## src/rtl/axi_lite_reg_responder.sv

```systemverilog
// AXI4-Lite register bank. AW/W are captured in any order and commit together, giving bvalid one cycle later; AR gives rvalid one cycle later.
// Each path holds its response until the initiator is ready, and the readys stay low while a response is outstanding.
module axi_lite_reg_responder #(
  parameter int          NUM_REGS  = 16,
  parameter logic [31:0] BASE_ADDR = 32'h0000_0000
) (
  input  logic                   clk,
  input  logic                   rst,
  input  logic                   awvalid,
  output logic                   awready,
  input  logic [31:0]            awaddr,
  input  logic                   wvalid,
  output logic                   wready,
  input  logic [31:0]            wdata,
  input  logic [3:0]             wstrb,
  output logic                   bvalid,
  input  logic                   bready,
  output logic [1:0]             bresp,
  input  logic                   arvalid,
  output logic                   arready,
  input  logic [31:0]            araddr,
  output logic                   rvalid,
  input  logic                   rready,
  output logic [31:0]            rdata,
  output logic [1:0]             rresp,
  output logic [NUM_REGS*32-1:0] regs_q
);

  localparam int          IW          = (NUM_REGS > 1) ? $clog2(NUM_REGS) : 1;
  localparam logic [31:0] RANGE_BYTES = 32'(NUM_REGS * 4);
  localparam logic [1:0]  RESP_OKAY   = 2'b00;
  localparam logic [1:0]  RESP_SLVERR = 2'b10;

  localparam logic [0:0] W_IDLE = 1'b0;
  localparam logic [0:0] W_RESP = 1'b1;
  localparam logic [0:0] R_IDLE = 1'b0;
  localparam logic [0:0] R_RESP = 1'b1;

  logic [0:0]  wState;
  logic [0:0]  rState;
  logic        awHeld;
  logic        wHeld;
  logic [31:0] awAddrQ;
  logic [31:0] wDataQ;
  logic [3:0]  wStrbQ;
  logic [31:0] regs [NUM_REGS];

  logic        awHit;
  logic        wHit;
  logic        arHit;
  logic        commit;
  logic [31:0] curAwAddr;
  logic [31:0] curWData;
  logic [3:0]  curWStrb;
  logic [31:0] awOff;
  logic [31:0] arOff;
  logic        awOk;
  logic        arOk;
  logic [IW-1:0] awIdx;
  logic [IW-1:0] arIdx;

  assign awready = !rst && (wState == W_IDLE) && !awHeld;
  assign wready  = !rst && (wState == W_IDLE) && !wHeld;
  assign arready = !rst && (rState == R_IDLE);
  assign bvalid  = (wState == W_RESP);
  assign rvalid  = (rState == R_RESP);

  assign awHit = awvalid && awready;
  assign wHit  = wvalid && wready;
  assign arHit = arvalid && arready;

  // A channel captured earlier takes priority over whatever is on the bus now.
  assign curAwAddr = awHeld ? awAddrQ : awaddr;
  assign curWData  = wHeld ? wDataQ : wdata;
  assign curWStrb  = wHeld ? wStrbQ : wstrb;
  assign commit    = (wState == W_IDLE) && (awHeld || awHit) && (wHeld || wHit);

  // Offset wraps below the base, so a plain unsigned byte-range compare is enough.
  assign awOff = curAwAddr - BASE_ADDR;
  assign arOff = araddr - BASE_ADDR;
  assign awOk  = awOff < RANGE_BYTES;
  assign arOk  = arOff < RANGE_BYTES;
  assign awIdx = awOff[IW+1:2];
  assign arIdx = arOff[IW+1:2];

  always_ff @(posedge clk) begin
    if (rst) begin
      wState  <= W_IDLE;
      awHeld  <= 1'b0;
      wHeld   <= 1'b0;
      awAddrQ <= '0;
      wDataQ  <= '0;
      wStrbQ  <= '0;
      bresp   <= RESP_OKAY;
      for (int i = 0; i < NUM_REGS; i++) begin
        regs[i] <= '0;
      end
    end else begin
      if (commit) begin
        wState <= W_RESP;
        awHeld <= 1'b0;
        wHeld  <= 1'b0;
        bresp  <= awOk ? RESP_OKAY : RESP_SLVERR;
        for (int b = 0; b < 4; b++) begin
          if (awOk && curWStrb[b]) begin
            regs[awIdx][8*b +: 8] <= curWData[8*b +: 8];
          end
        end
      end else begin
        if (awHit) begin
          awHeld  <= 1'b1;
          awAddrQ <= awaddr;
        end
        if (wHit) begin
          wHeld  <= 1'b1;
          wDataQ <= wdata;
          wStrbQ <= wstrb;
        end
      end
      if ((wState == W_RESP) && bready) begin
        wState <= W_IDLE;
      end
    end
  end

  // Reads sample the bank before any same-edge write lands.
  always_ff @(posedge clk) begin
    if (rst) begin
      rState <= R_IDLE;
      rdata  <= '0;
      rresp  <= RESP_OKAY;
    end else if (rState == R_IDLE) begin
      if (arHit) begin
        rState <= R_RESP;
        rdata  <= arOk ? regs[arIdx] : 32'h0;
        rresp  <= arOk ? RESP_OKAY : RESP_SLVERR;
      end
    end else if (rready) begin
      rState <= R_IDLE;
    end
  end

  for (genvar i = 0; i < NUM_REGS; i++) begin : gen_flat
    assign regs_q[32*i +: 32] = regs[i];
  end

endmodule
```

## config.mk

```make
export PLATFORM = asap7
export DESIGN_NAME = axi_lite_reg_responder
export DESIGN_NICKNAME = d
export VERILOG_FILES = /design/src/rtl/axi_lite_reg_responder.sv
export SDC_FILE = /design/constraint.sdc
export NUM_CORES = 1
export LEC_CHECK = 0
export ABC_AREA = 0
export ABC_CLOCK_PERIOD_IN_PS = 370
export BUFFER_PORTS_ARGS = -buffer_cell BUFx2_ASAP7_75t_R
export CORE_UTILIZATION = 57
export CORNER = TC
export CTS_CLUSTER_SIZE = 14
export DETAILED_ROUTE_END_ITERATION = 8
export GPL_ROUTABILITY_DRIVEN = 1
export PLACE_DENSITY = 0.92
export SYNTH_ARGS = -nofsm -noshare
export SYNTH_HDL_FRONTEND = slang
export SYNTH_SLANG_ARGS = --single-unit
```

## constraint.sdc

```tcl
# times in ps, capacitances in fF
create_clock -name clk -period 370 [get_ports clk]
set_input_delay 74 -clock clk [delete_from_list [all_inputs] [get_ports clk]]
set_output_delay 74 -clock clk [all_outputs]
set_load 1 [all_outputs]
```

# Yosys cells after proc, flatten, opt, wreduce, memory -nomap -nowiden
# Memories as Yosys holds them, arrays and structs flattened.
# Index checks and enable logic that the tools add are counted.
# totals
mem_count	1
reg_bits	108
ram_bits	512
out_inout_bits	553
# memory_table
memory	words	width	read_ports	rd_clocked_by_memory_dff	wr	line_no	text
regs	16	32	17	0	16	46	logic [31:0] regs [NUM_REGS];
# classes
bitwise_logic	3
magnitude_cmp	2
n_mux	30
n_reduce_logical	25
# op_table
cell	n
32-bit two-way mux	4
32-bit by 7-bit < comparator with 1-bit output (second input constant)	2
32-bit OR reduction	1
1-bit two-way mux	21
1-bit logical AND	14
4-bit two-way mux	3
2-bit AND reduction	3
2-bit two-way mux	2
2-bit OR reduction	2
1-bit zero test	3
1-bit inverter	3
1-bit logical OR	2

# Depth between registers and ports, before layout
# Gate-level depths: netlist of run 1.
# depth
ltp_word	12
depth_mapped	10
depth_no_buf	6

# Worst setup path before layout of run 1
# No wires, ideal clock.
# synth_timing
kind	in2reg
startpoint	in awaddr[15]
endpoint	mem regs[0][24]
t_arrival_ps	348.0
setup_time_ps	5.8
required_ps	364.2
path_slack_ps	16.2
path_buffers	2
path_stages	8
path_cell_list	OR4x1 > OR5x1 > OA31x2 > OR4x2 > BUFx12f > BUFx6f > OA211x2 > AO21x2
# synth_rtl
item	line_no	text
start, declared	11	input logic [31:0] awaddr,
end, declared	46	

==> results of run 1 <==
## metal layers
metal | vias to the layer above | wire length, µm
M5 | 14 | 659
M3 | 4757 | 6930
M6 | 6 | 3
M7 | - | 22
M1 | 13900 | -
M2 | 21300 | 4410
M4 | 665 | 2960
## cells in the final DEF, fill, tap and decap left out, types with 6 or more instances in the layout
cell type / netlist / routed
AND4x1: 68 / 68
BUFx2: 290 / 652
AND2x2: 23 / 23
DFFHQNx1: 616 / 616
AO21x2: 424 / 426
OA21x2: 74 / 74
OA211x2: 774 / 774
OR3x1: 13 / 13
AO221x1: 19 / 19
AND3x1: 15 / 15
AO21x1: 165 / 163
BUFx10: 0 / 7
BUFx16f: 0 / 44
OR4x1: 31 / 31
OAI22x1: 31 / 31
NAND2x1: 311 / 311
AO32x1: 12 / 12
OAI21x1: 47 / 47
BUFx8: 0 / 6
BUFx3: 1 / 78
NOR2x1: 76 / 76
AOI21x1: 14 / 14
AOI211x1: 12 / 12
BUFx6f: 52 / 113
INVx1: 568 / 565
## timing repair
item,4_1_cts,5_1_grt
setup buffers,0,2
endpoints found under the hold margin,2,0
resized for setup,1,4
setup endpoints to repair,2,98
hold buffers,2,0
pin swaps,1,1
## final cells by class
type                    count  area share [%]
tie cells                   2          0.0167
well taps                 261            1.45
inverters                 569            4.78
repair buffers            855            14.1
flip-flops and latches    616            34.2
clock buffers              49            2.85
multi-input cells        2125            42.6
## power groups by stage
| stage | combinational (mW) | sequential, mW | clock [mW] |
|---|---|---|---|
| 2_1_floorplan | 0.350 | 2.08 | 0 |
| 3_3_place_gp | 0.449 | 2.08 | 0 |
| 3_5_place_dp | 0.454 | 2.08 | 0 |
| 4_1_cts | 0.456 | 2.03 | 1.56 |
| 5_1_grt | 0.479 | 2.02 | 1.62 |
| 6_report | 0.470 | 2.03 | 1.57 |
## worst paths after layout
kind	start	endpoint	slack, ps
worst min-delay path	wdata[11]	wDataQ[11]	8
worst max register to register	wHeld	regs[0][29]	7
worst min register to register	rdata[11]	rdata[11]	52
worst max-delay path	wHeld	regs[0][29]	7
## kinds of logic (layout without fill, tap and decap cells)
family / count (synthesis) / after routing / share of synthesized area (%)
other: 1 / 2 / 0.00954
AO/OA/AOI/OAI: 1574 / 1574 / 37.9
flip-flops: 616 / 616 / 39.2
buffers and inverters: 917 / 1473 / 12.0
AND/OR/NAND/NOR: 551 / 551 / 10.9
## registers in the layout, summed over array words and instances, names as in the netlist
name and count:
bvalid 1, rdata 32, wStrbQ 4, rresp 1
wDataQ 32, rvalid 1, awHeld 1, awAddrQ 30
bresp 1, wHeld 1, regs 512
## cell usage after synthesis (47+ instances only)
master,number
OA211x2,774
BUFx6f,52
OAI21x1,47
AND4x1,68
AO21x2,424
BUFx2,290
NAND2x1,311
NOR2x1,76
INVx1,568
AO21x1,165
DFFHQNx1,616
OA21x2,74
## metrics by stage
| stage | utilization (%) | area (µm²) | setup TNS [ps] |
|---|---|---|---|
| after global placement | 64.1 | 509 | -12945 |
| after global routing | 66.1 | 525 | 0 |
| final | 66.1 | 525 | 0 |
| after CTS | 66.0 | 524 | 0 |
| after detailed placement | 64.1 | 509 | -13579 |
| after floorplan | - | 458 | 0 |
## critical path: stages, from the launching register on
cell	delay [ps]
DFFHQNx1	65
AND2x2	32
OR4x1	61
OR4x2	72
BUFx6f	39
OA211x2	41
AO21x2	29
==> impl_results.md, run 1 <==
- NetSw: 1.05 mW
- Die Y: 30.4 µm
- Startpoint Class: register
- Synth area leader: DFFHQNx1
- Layer carrying the most global-route usage: M2
- Final Hold Violating Endpoints: 0
- Area of the core: 795 µm²
- Worst r2r path cells: 6
- Period utilization: 98.2%
- Fmax achieved: 2.75 GHz
- PnR worst setup slack: 6.51 ps
- Row Count: 104
- Max_cap viols: 0
- Failing checks: max-slew violations
- Residual DRC: 0
- Pin count of the biggest net entering global routing: 169
- IO Port Bufs: 653
- Flops & latches, synth: 616
- Crit path required time: 456 ps
- Clock Latency Late Sink: 100 ps
- Worst hold path cell count: 2
- M3 GRT Util: 36.4%
- RSZ-0062 raised after global routing: false
- Overflow after GRT: 0
- H-Tree Depth: 2
- Worst slew margin: -4.03%
- Net Sw Frac: 25.7%
- Critical path class: register to register
- Aggregate global-route resource usage: 18.6%
- DRT iter0 DRCs: 1,285
- Crit Path Max Fanout: 33
- First-pass GRT wire length: 21,000 µm
- Die Area: 922 µm²
- Nets: 4,325
- DRT Pass-1 Iters: 5
- Clock power frac: 38.7%
- # fillers: 3,811
- Reg clk slew, reported paths: 14 ps
- Clock skew: 11.2 ps
- Num ports: 660
- Async SR Flop Fraction: 0%
- Pwr/cell area: 7750 nW/µm²
- Post-synth cell types: 32
- Pleak: 591 nW
- GR Util M2: 40.8%
- Internal power component: 3.02 mW
- Setup-failing EPs final: 0
- Global Route M4 Usage: 9.08%
- Flip-flop and latch area: 180 µm²
- GP Congestion: 0.635
- Max-slew violations: 35
- Drt via density: 9.06
- CTS sink cnt: 616
- PnR Total Power: 4.07 mW
- Worst slack at placement: -47.9 ps
- Worst EP arrival: 450 ps
- Synthesized area: 458 µm²
- Final cell count without fillers: 4,477
- Placed cell count: 4,423
- Comb pwr share: 11.6%
- Die W: 30.4 µm
- Synth-to-Final Area Change: 14.5%
- Register area share after synthesis: 39.2%
- HPWL Detailed: 11,100 µm
- Fraction of layout cells with a size suffix above 1: 52.5%
- Mean Syn Cell Area: 0.125 µm²
- ANT cells: 0
- Critical Path End Type: register
- Syn. warnings: 1
- Total length of routed wires: 15,000 µm
- Max clock buf depth: 3
- Hold Crit Class: input port to register
- CTS tree: done
- Sequential Power Share: 49.8%
- Multi-input gate area: 224 µm²
- Most used DFF post-synth: DFFHQNx1
- Synth top area share: 39.2%
- CTS Buf Count: 49
- Synth area leaders: DFFHQNx1 (39%), OA211x2 (20%), AO21x2 (9.4%)
- Via Count: 40,600
- Min Clock Period, post-route: 363 ps
- Status: finished with violations
- Drt wl/cell: 3.35 µm
- Slew @ Worst Pin: 333 ps
- Via count of the first global-routing pass: 33,800
- Post-DRT Antenna Nets: 0
- Clk root buf: BUFx8
- Initial Util: 57.7%
- Syn Inst Count: 3,659
- WHS: 7.61 ps
- Worst vdd ir: 4.15 mV
Note: power is estimated with default switching activity, not from simulation.
==> run 2: changes to the inputs <==
- CORE_UTILIZATION: 57 -> 35
- PLACE_DENSITY: 0.92 -> 0.66
==> run 2 against run 1 <==
Compared with the run above: the run ends with negative setup slack unresolved; critical path depth rose by 1; fmax fell by 5.4%; utilization fell by 25 points; clock-buffer cell count rose by 5; setup slack got worse by 21 ps; sequential cell count did not move; critical path type unchanged; largest cell class unchanged.
==> impl_results.md, run 2 (synthesis gave the netlist of run 1 again) <==
- DRT Pass-1 Iters: 4
- Nets: 4,401
- Failing checks: negative setup slack
- Max_cap viols: 0
- Post-DRT Antenna Nets: 0
- WHS: 10.9 ps
- Worst r2r path cells: 7
- Hold Crit Class: input port to register
- Overflow after GRT: 0
- NetSw: 1.11 mW
- Largest register FFs: 512
- # fillers: 6,446
- IO Port Bufs: 653
- Clock power frac: 40.2%
- Num ports: 660
- Initial Util: 35.3%
- Sequential Power Share: 48.2%
- Critical Path End Type: register
- Pleak: 609 nW
- HPWL Detailed: 12,600 µm
- CTS Buf Count: 50
- Worst EP arrival: 485 ps
- PnR worst setup slack: -14.4 ps
- Critical path class: register to register
- Most frequent cells in the layout: OA211x2 (774), BUFx2 (717), DFFHQNx1 (616)
- Leading registers by flop count: regs x512, rdata x32, wDataQ x32
- Clk root buf: BUFx8
- Status: finished with violations
- Pwr/cell area: 7820 nW/µm²
- Worst slew margin: 32.5%
- Commonest non-fill, non-tap cell in the layout: OA211x2
- Residual DRC: 0
- Final Hold Violating Endpoints: 0
- Die Area: 1460 µm²
- Max-slew violations: 0
- Worst vdd ir: 5.29 mV
- Min Clock Period, post-route: 384 ps
- Max clock buf depth: 3
- First-pass GRT wire length: 23,200 µm
- R2r startpoint: awHeld
- Clock Latency Late Sink: 110 ps
- Die W: 38.2 µm
- Endpoint, Worst Hold: rresp[1]
- Slowest stage cell, crit path: OR4x2
- Area of the core: 1300 µm²
- DRT iter0 DRCs: 1,096
- Comb pwr share: 11.6%
- Fmax achieved: 2.60 GHz
- Cell chain of the critical path: INVx2 -> OR5x1 -> OA31x2 -> OR4x2 -> BUFx5 -> OA211x2 -> AO21x2
- Crit path required time: 471 ps
- Row Count: 133
- Internal power component: 3.09 mW
- Worst hold path cell count: 4
- Worst slack at placement: -44.2 ps
- Hold Crit Start: arvalid
- GP Congestion: 0.591
- CTS sink cnt: 616
- Period utilization: 104%
- Most flops, register: regs
- H-Tree Depth: 2
- Net Sw Frac: 26.4%
- Setup-failing EPs final: 257
- Clock skew: 15.6 ps
- RR Endpoint: regs[13][28]
- Crit Path Max Fanout: 30
- Via Count: 40,300
- Startpoint Class: register
- Synth-to-Final Area Change: 17.0%
- Drt wl/cell: 3.67 µm
- Slew @ Worst Pin: 216 ps
- Aggregate global-route resource usage: 13.2%
- RSZ-0062 raised after global routing: true
- Via count of the first global-routing pass: 33,100
- Fraction of layout cells with a size suffix above 1: 53.5%
- Total length of routed wires: 17,000 µm
- R2r setup slk: -14 ps
- ANT cells: 0
- Pin count of the biggest net entering global routing: 94
- Die Y: 38.2 µm
- Slowest stage delay, CP: 65 ps
- Drt via density: 8.70
- Reg clk slew, reported paths: 14 ps
- CTS tree: done
-- run 2: power by group through the flow --
| stage | logic, mW | registers, mW | clock network, mW |
|---|---|---|---|
| final | 0.489 | 2.02 | 1.69 |
| after floorplan | 0.350 | 2.08 | 0 |
| after global routing | 0.505 | 2.02 | 1.75 |
| after detailed placement | 0.467 | 2.08 | 0 |
| after global placement | 0.465 | 2.08 | 0 |
| after CTS | 0.480 | 2.02 | 1.68 |
-- run 2: worst max-delay path, delay by kind of cell (launching register included) --
kind / cells / cell delay [ps]
AND/OR/NAND/NOR: 2 / 118
flip-flops: 1 / 61
AO/OA/AOI/OAI: 3 / 114
buffers and inverters: 2 / 64
-- run 2: worst max-delay path by stage --
stage,startpoint,endpoint,slack (ps),cells past startpoint
finish,awHeld,regs[13][28],-14,7
global route,awHeld,regs[9][31],-16,8
CTS,awHeld,regs[6][25],0.7,8
detailed placement,awaddr[15],regs[3][19],-44,8
global placement,awaddr[15],regs[3][19],-44,8
floorplan,awaddr[15],regs[0][24],16,8
-- run 2: final cells by class --
| cell class | count | area, µm² | area share, % |
|---|---|---|---|
| sequential | 616 | 180 | 33.5 |
| multi-input combinational | 2125 | 224 | 41.7 |
| timing repair buffer | 930 | 81.4 | 15.2 |
| clock inverter | 3 | 0.729 | 0.136 |
| tie | 2 | 0.0875 | 0.0163 |
| clock buffer | 54 | 15.9 | 2.96 |
| inverter | 569 | 25.1 | 4.67 |
| tap | 333 | 9.71 | 1.81 |
-- run 2: stage by stage --
step / util [%] / instance area, µm² / total power, mW / TNS (ps) / std cells
floorplan: - / 458 / 2.43 / 0 / 3660
global placement: 39.4 / 511 / 2.54 / -17313 / 4498
detailed placement: 39.4 / 511 / 2.55 / -17204 / 4498
CTS: 41.1 / 533 / 4.19 / 0 / 4621
global route: 41.4 / 537 / 4.27 / -2359 / 4632
finish: 41.4 / 537 / 4.20 / -834 / 4632
-- run 2: what timing repair did --
action | in CTS | in global routing
gates resized for setup | 0 | 40
setup buffers | 1 | 5
pin swaps | 1 | 16
setup endpoints to repair | 39 | 208
gates cloned | 0 | 8
hold buffers | 65 | 0
hold endpoints to repair | 65 | 0
-- run 2: per-layer routing --
| metal | GRT usage [%] | wire length [µm] | vias to the layer above | part of all wire, % |
|---|---|---|---|---|
| M7 | 0 | 0 | - | 0 |
| M3 | 25.5 | 7790 | 3691 | 46 |
| M5 | 2.33 | 506 | 10 | 3.0 |
| M4 | 5.16 | 2470 | 514 | 15 |
| M6 | 0 | 5 | 2 | 0.029 |
| M2 | 31.6 | 6240 | 22100 | 37 |
| M1 | - | - | 14000 | - |
==> run 3: changes to the inputs <==
==> constraint.sdc (replaced) <==
# times in ps, capacitances in fF
create_clock -name clk -period 370 [get_ports clk]
set_input_delay 74 -clock clk [delete_from_list [all_inputs] [get_ports clk]]
set_output_delay 74 -clock clk [all_outputs]
set_load 10 [all_outputs]
==> run 3 against run 2 <==
Compared with the run above: the flow still finishes with violations (negative setup slack); clock-buffer cell count is the same; sequential share of layout area up 0.11 points; clock skew fell by 2.4 ps; non-clock buffer count is 7 lower; via count is essentially flat; design area is 0.33% lower; critical path type unchanged; largest cell class unchanged.
==> impl_results.md, run 3 (synthesis gave the netlist of run 1 again) <==
- Total length of routed wires: 16,900 µm
- DRT iter0 DRCs: 1,204
- RR Endpoint: regs[5][27]
- Worst vdd ir: 5.03 mV
- Status: finished with violations
- Clock skew: 13.2 ps
- Via Count: 40,300
- Setup crit end: regs[5][27]
- Final instance area: 535 µm²
- Die Y: 38.2 µm
- Most frequent cells in the layout: OA211x2 (774), BUFx2 (717), DFFHQNx1 (616)
- First-pass GRT wire length: 23,200 µm
- Crit path required time: 462 ps
- Slowest stage cell, crit path: DFFHQNx1
- WHS: 9.27 ps
- Placed Area: 511 µm²
- Buf+Inv Stages, Crit Path: 3
- Synth-to-Final Area Change: 16.7%
- Max clock buf depth: 3
- Pwr/cell area: 7860 nW/µm²
- Leading registers by flop count: regs x512, rdata x32, wDataQ x32
- Initial Util: 35.3%
- Reg clk slew, reported paths: 14 ps
- Family with the most delay on the worst path: compound AO/OA/AOI/OAI gates
- Critical path class: register to register
- PnR Total Power: 4.21 mW
- Startpoint Class: register
- Aggregate global-route resource usage: 13.2%
- Pin count of the biggest net entering global routing: 94
- Hold Crit Class: input port to register
- Crit Path Max Fanout: 17
- Die Area: 1460 µm²
- Fmax achieved: 2.67 GHz
- Via count of the first global-routing pass: 33,400
- GP Congestion: 0.591
- Period utilization: 101%
- Worst r2r path cells: 8
- R2r setup slk: -4 ps
- Die W: 38.2 µm
- H-Tree Depth: 2
- RSZ-0062 raised after global routing: true
- IO Port Bufs: 653
- HPWL Detailed: 12,600 µm
- Slew @ Worst Pin: 197 ps
- Overflow after GRT: 0
- Worst EP arrival: 467 ps
- Slowest stage delay, CP: 61 ps
- Post-DRT Antenna Nets: 0
- DRT Pass-1 Iters: 5
- Commonest non-fill, non-tap cell in the layout: OA211x2
- Crit. Startpoint: awHeld
- Final Hold Violating Endpoints: 0
- CTS sink cnt: 616
- CTS Buf Count: 50
- Min Clock Period, post-route: 374 ps
- Drt wl/cell: 3.66 µm
- Failing checks: negative setup slack
- Critical Path End Type: register
- Clk root buf: BUFx8
- PnR worst setup slack: -4.27 ps
- CTS tree: done
- Layout Utilization: 41.2%
- Clock Latency Late Sink: 108 ps
- Drt via density: 8.71
- Setup-failing EPs final: 44
- Worst slack at placement: -44.3 ps
- Most flops, register: regs
- Max-slew violations: 0
- R2r startpoint: awHeld
- Fraction of layout cells with a size suffix above 1: 53.5%
- Levels on crit path: 8
- Nets: 4,394
- Residual DRC: 0
- Cell chain of the critical path: INVx2 -> OR5x1 -> OA31x2 -> OR4x2 -> BUFx12f -> BUFx24 -> OA211x2 -> AO21x2
- Worst slew margin: 38.5%
- Area of the core: 1300 µm²
- Row Count: 133
- Largest register FFs: 512
- ANT cells: 0
- Max_cap viols: 0
- Num ports: 660
- Pleak: 603 nW
==> run 3: cell types whose count changed in the layout (fill, tap and decap cells not counted) <==
cell | before | now
BUFx12f | 14 | 5
BUFx6f | 105 | 108
NAND2x1 | 309 | 306
NAND2x2 | 2 | 5
AND4x1 | 68 | 66
AND4x2 | 0 | 2
BUFx10 | 7 | 6
BUFx16f | 47 | 48
BUFx3 | 83 | 84
BUFx4f | 2 | 1
BUFx5 | 1 | 0
==> run 3: timing repair <==
| item | CTS | global route |
|---|---|---|
| pin swaps | 1 | 7 |
| gates resized for setup | 1 | 14 |
| hold endpoints to repair | 65 | 0 |
| setup endpoints to repair | 22 | 268 |
| cloned | 0 | 2 |
| hold buffers | 65 | 0 |
| setup buffers | 1 | 2 |
==> run 3: stage by stage <==
step,std cells,TNS (ps)
2_1_floorplan,3660,0
3_3_place_gp,4498,-17284
3_5_place_dp,4498,-17504
4_1_cts,4621,0
5_1_grt,4625,-229
6_report,4625,-74.0
==> run 3: report_power, final <==
group	internal [mW]	total (mW)	switching, mW	leakage [nW]
logic	0.164	0.498	0.333	442
clock network	0.916	1.68	0.769	25.8
registers	2.01	2.02	0.0136	135
total	3.09	4.21	1.12	603
==> run 3: how the worst min path moves through the flow <==
stage          depth (start not counted)        end  startpoint  slack [ps]
2_1_floorplan                          1  rdata[10]   rdata[10]          50
3_3_place_gp                           1   rdata[2]    rdata[2]          52
3_5_place_dp                           1   rdata[2]    rdata[2]          52
4_1_cts                                4     bvalid      bready           1
5_1_grt                                4     rvalid      rready        0.06
6_report                               4     rvalid      rready           9
==> run 3: layer usage <==
metal  GRT usage (%)  wire [µm]  up-vias
M7                 0          0        -
M6                 0          5        2
M5              2.53        534        8
M4              5.22       2460      532
M3              25.4       7770     3601
M2              31.4       6170    22100
M1                 -          -    14000
==> run 3: layout make-up <==
class	count	area (µm²)
clock buffer	54	15.9
inverter	569	25.1
fill	6537	763
tie	2	0.0875
clock inverter	3	0.729
timing repair buffer	923	79.4
multi-input combinational	2125	224
sequential	616	180
tap	333	9.71
==> run 3: worst register-to-register path, delay by kind of cell, from the launching register on <==
kind / cells / stage delay [ps]
buffers and inverters: 3 / 89
flip-flops: 1 / 61
AO/OA/AOI/OAI: 3 / 108
AND/OR/NAND/NOR: 2 / 102
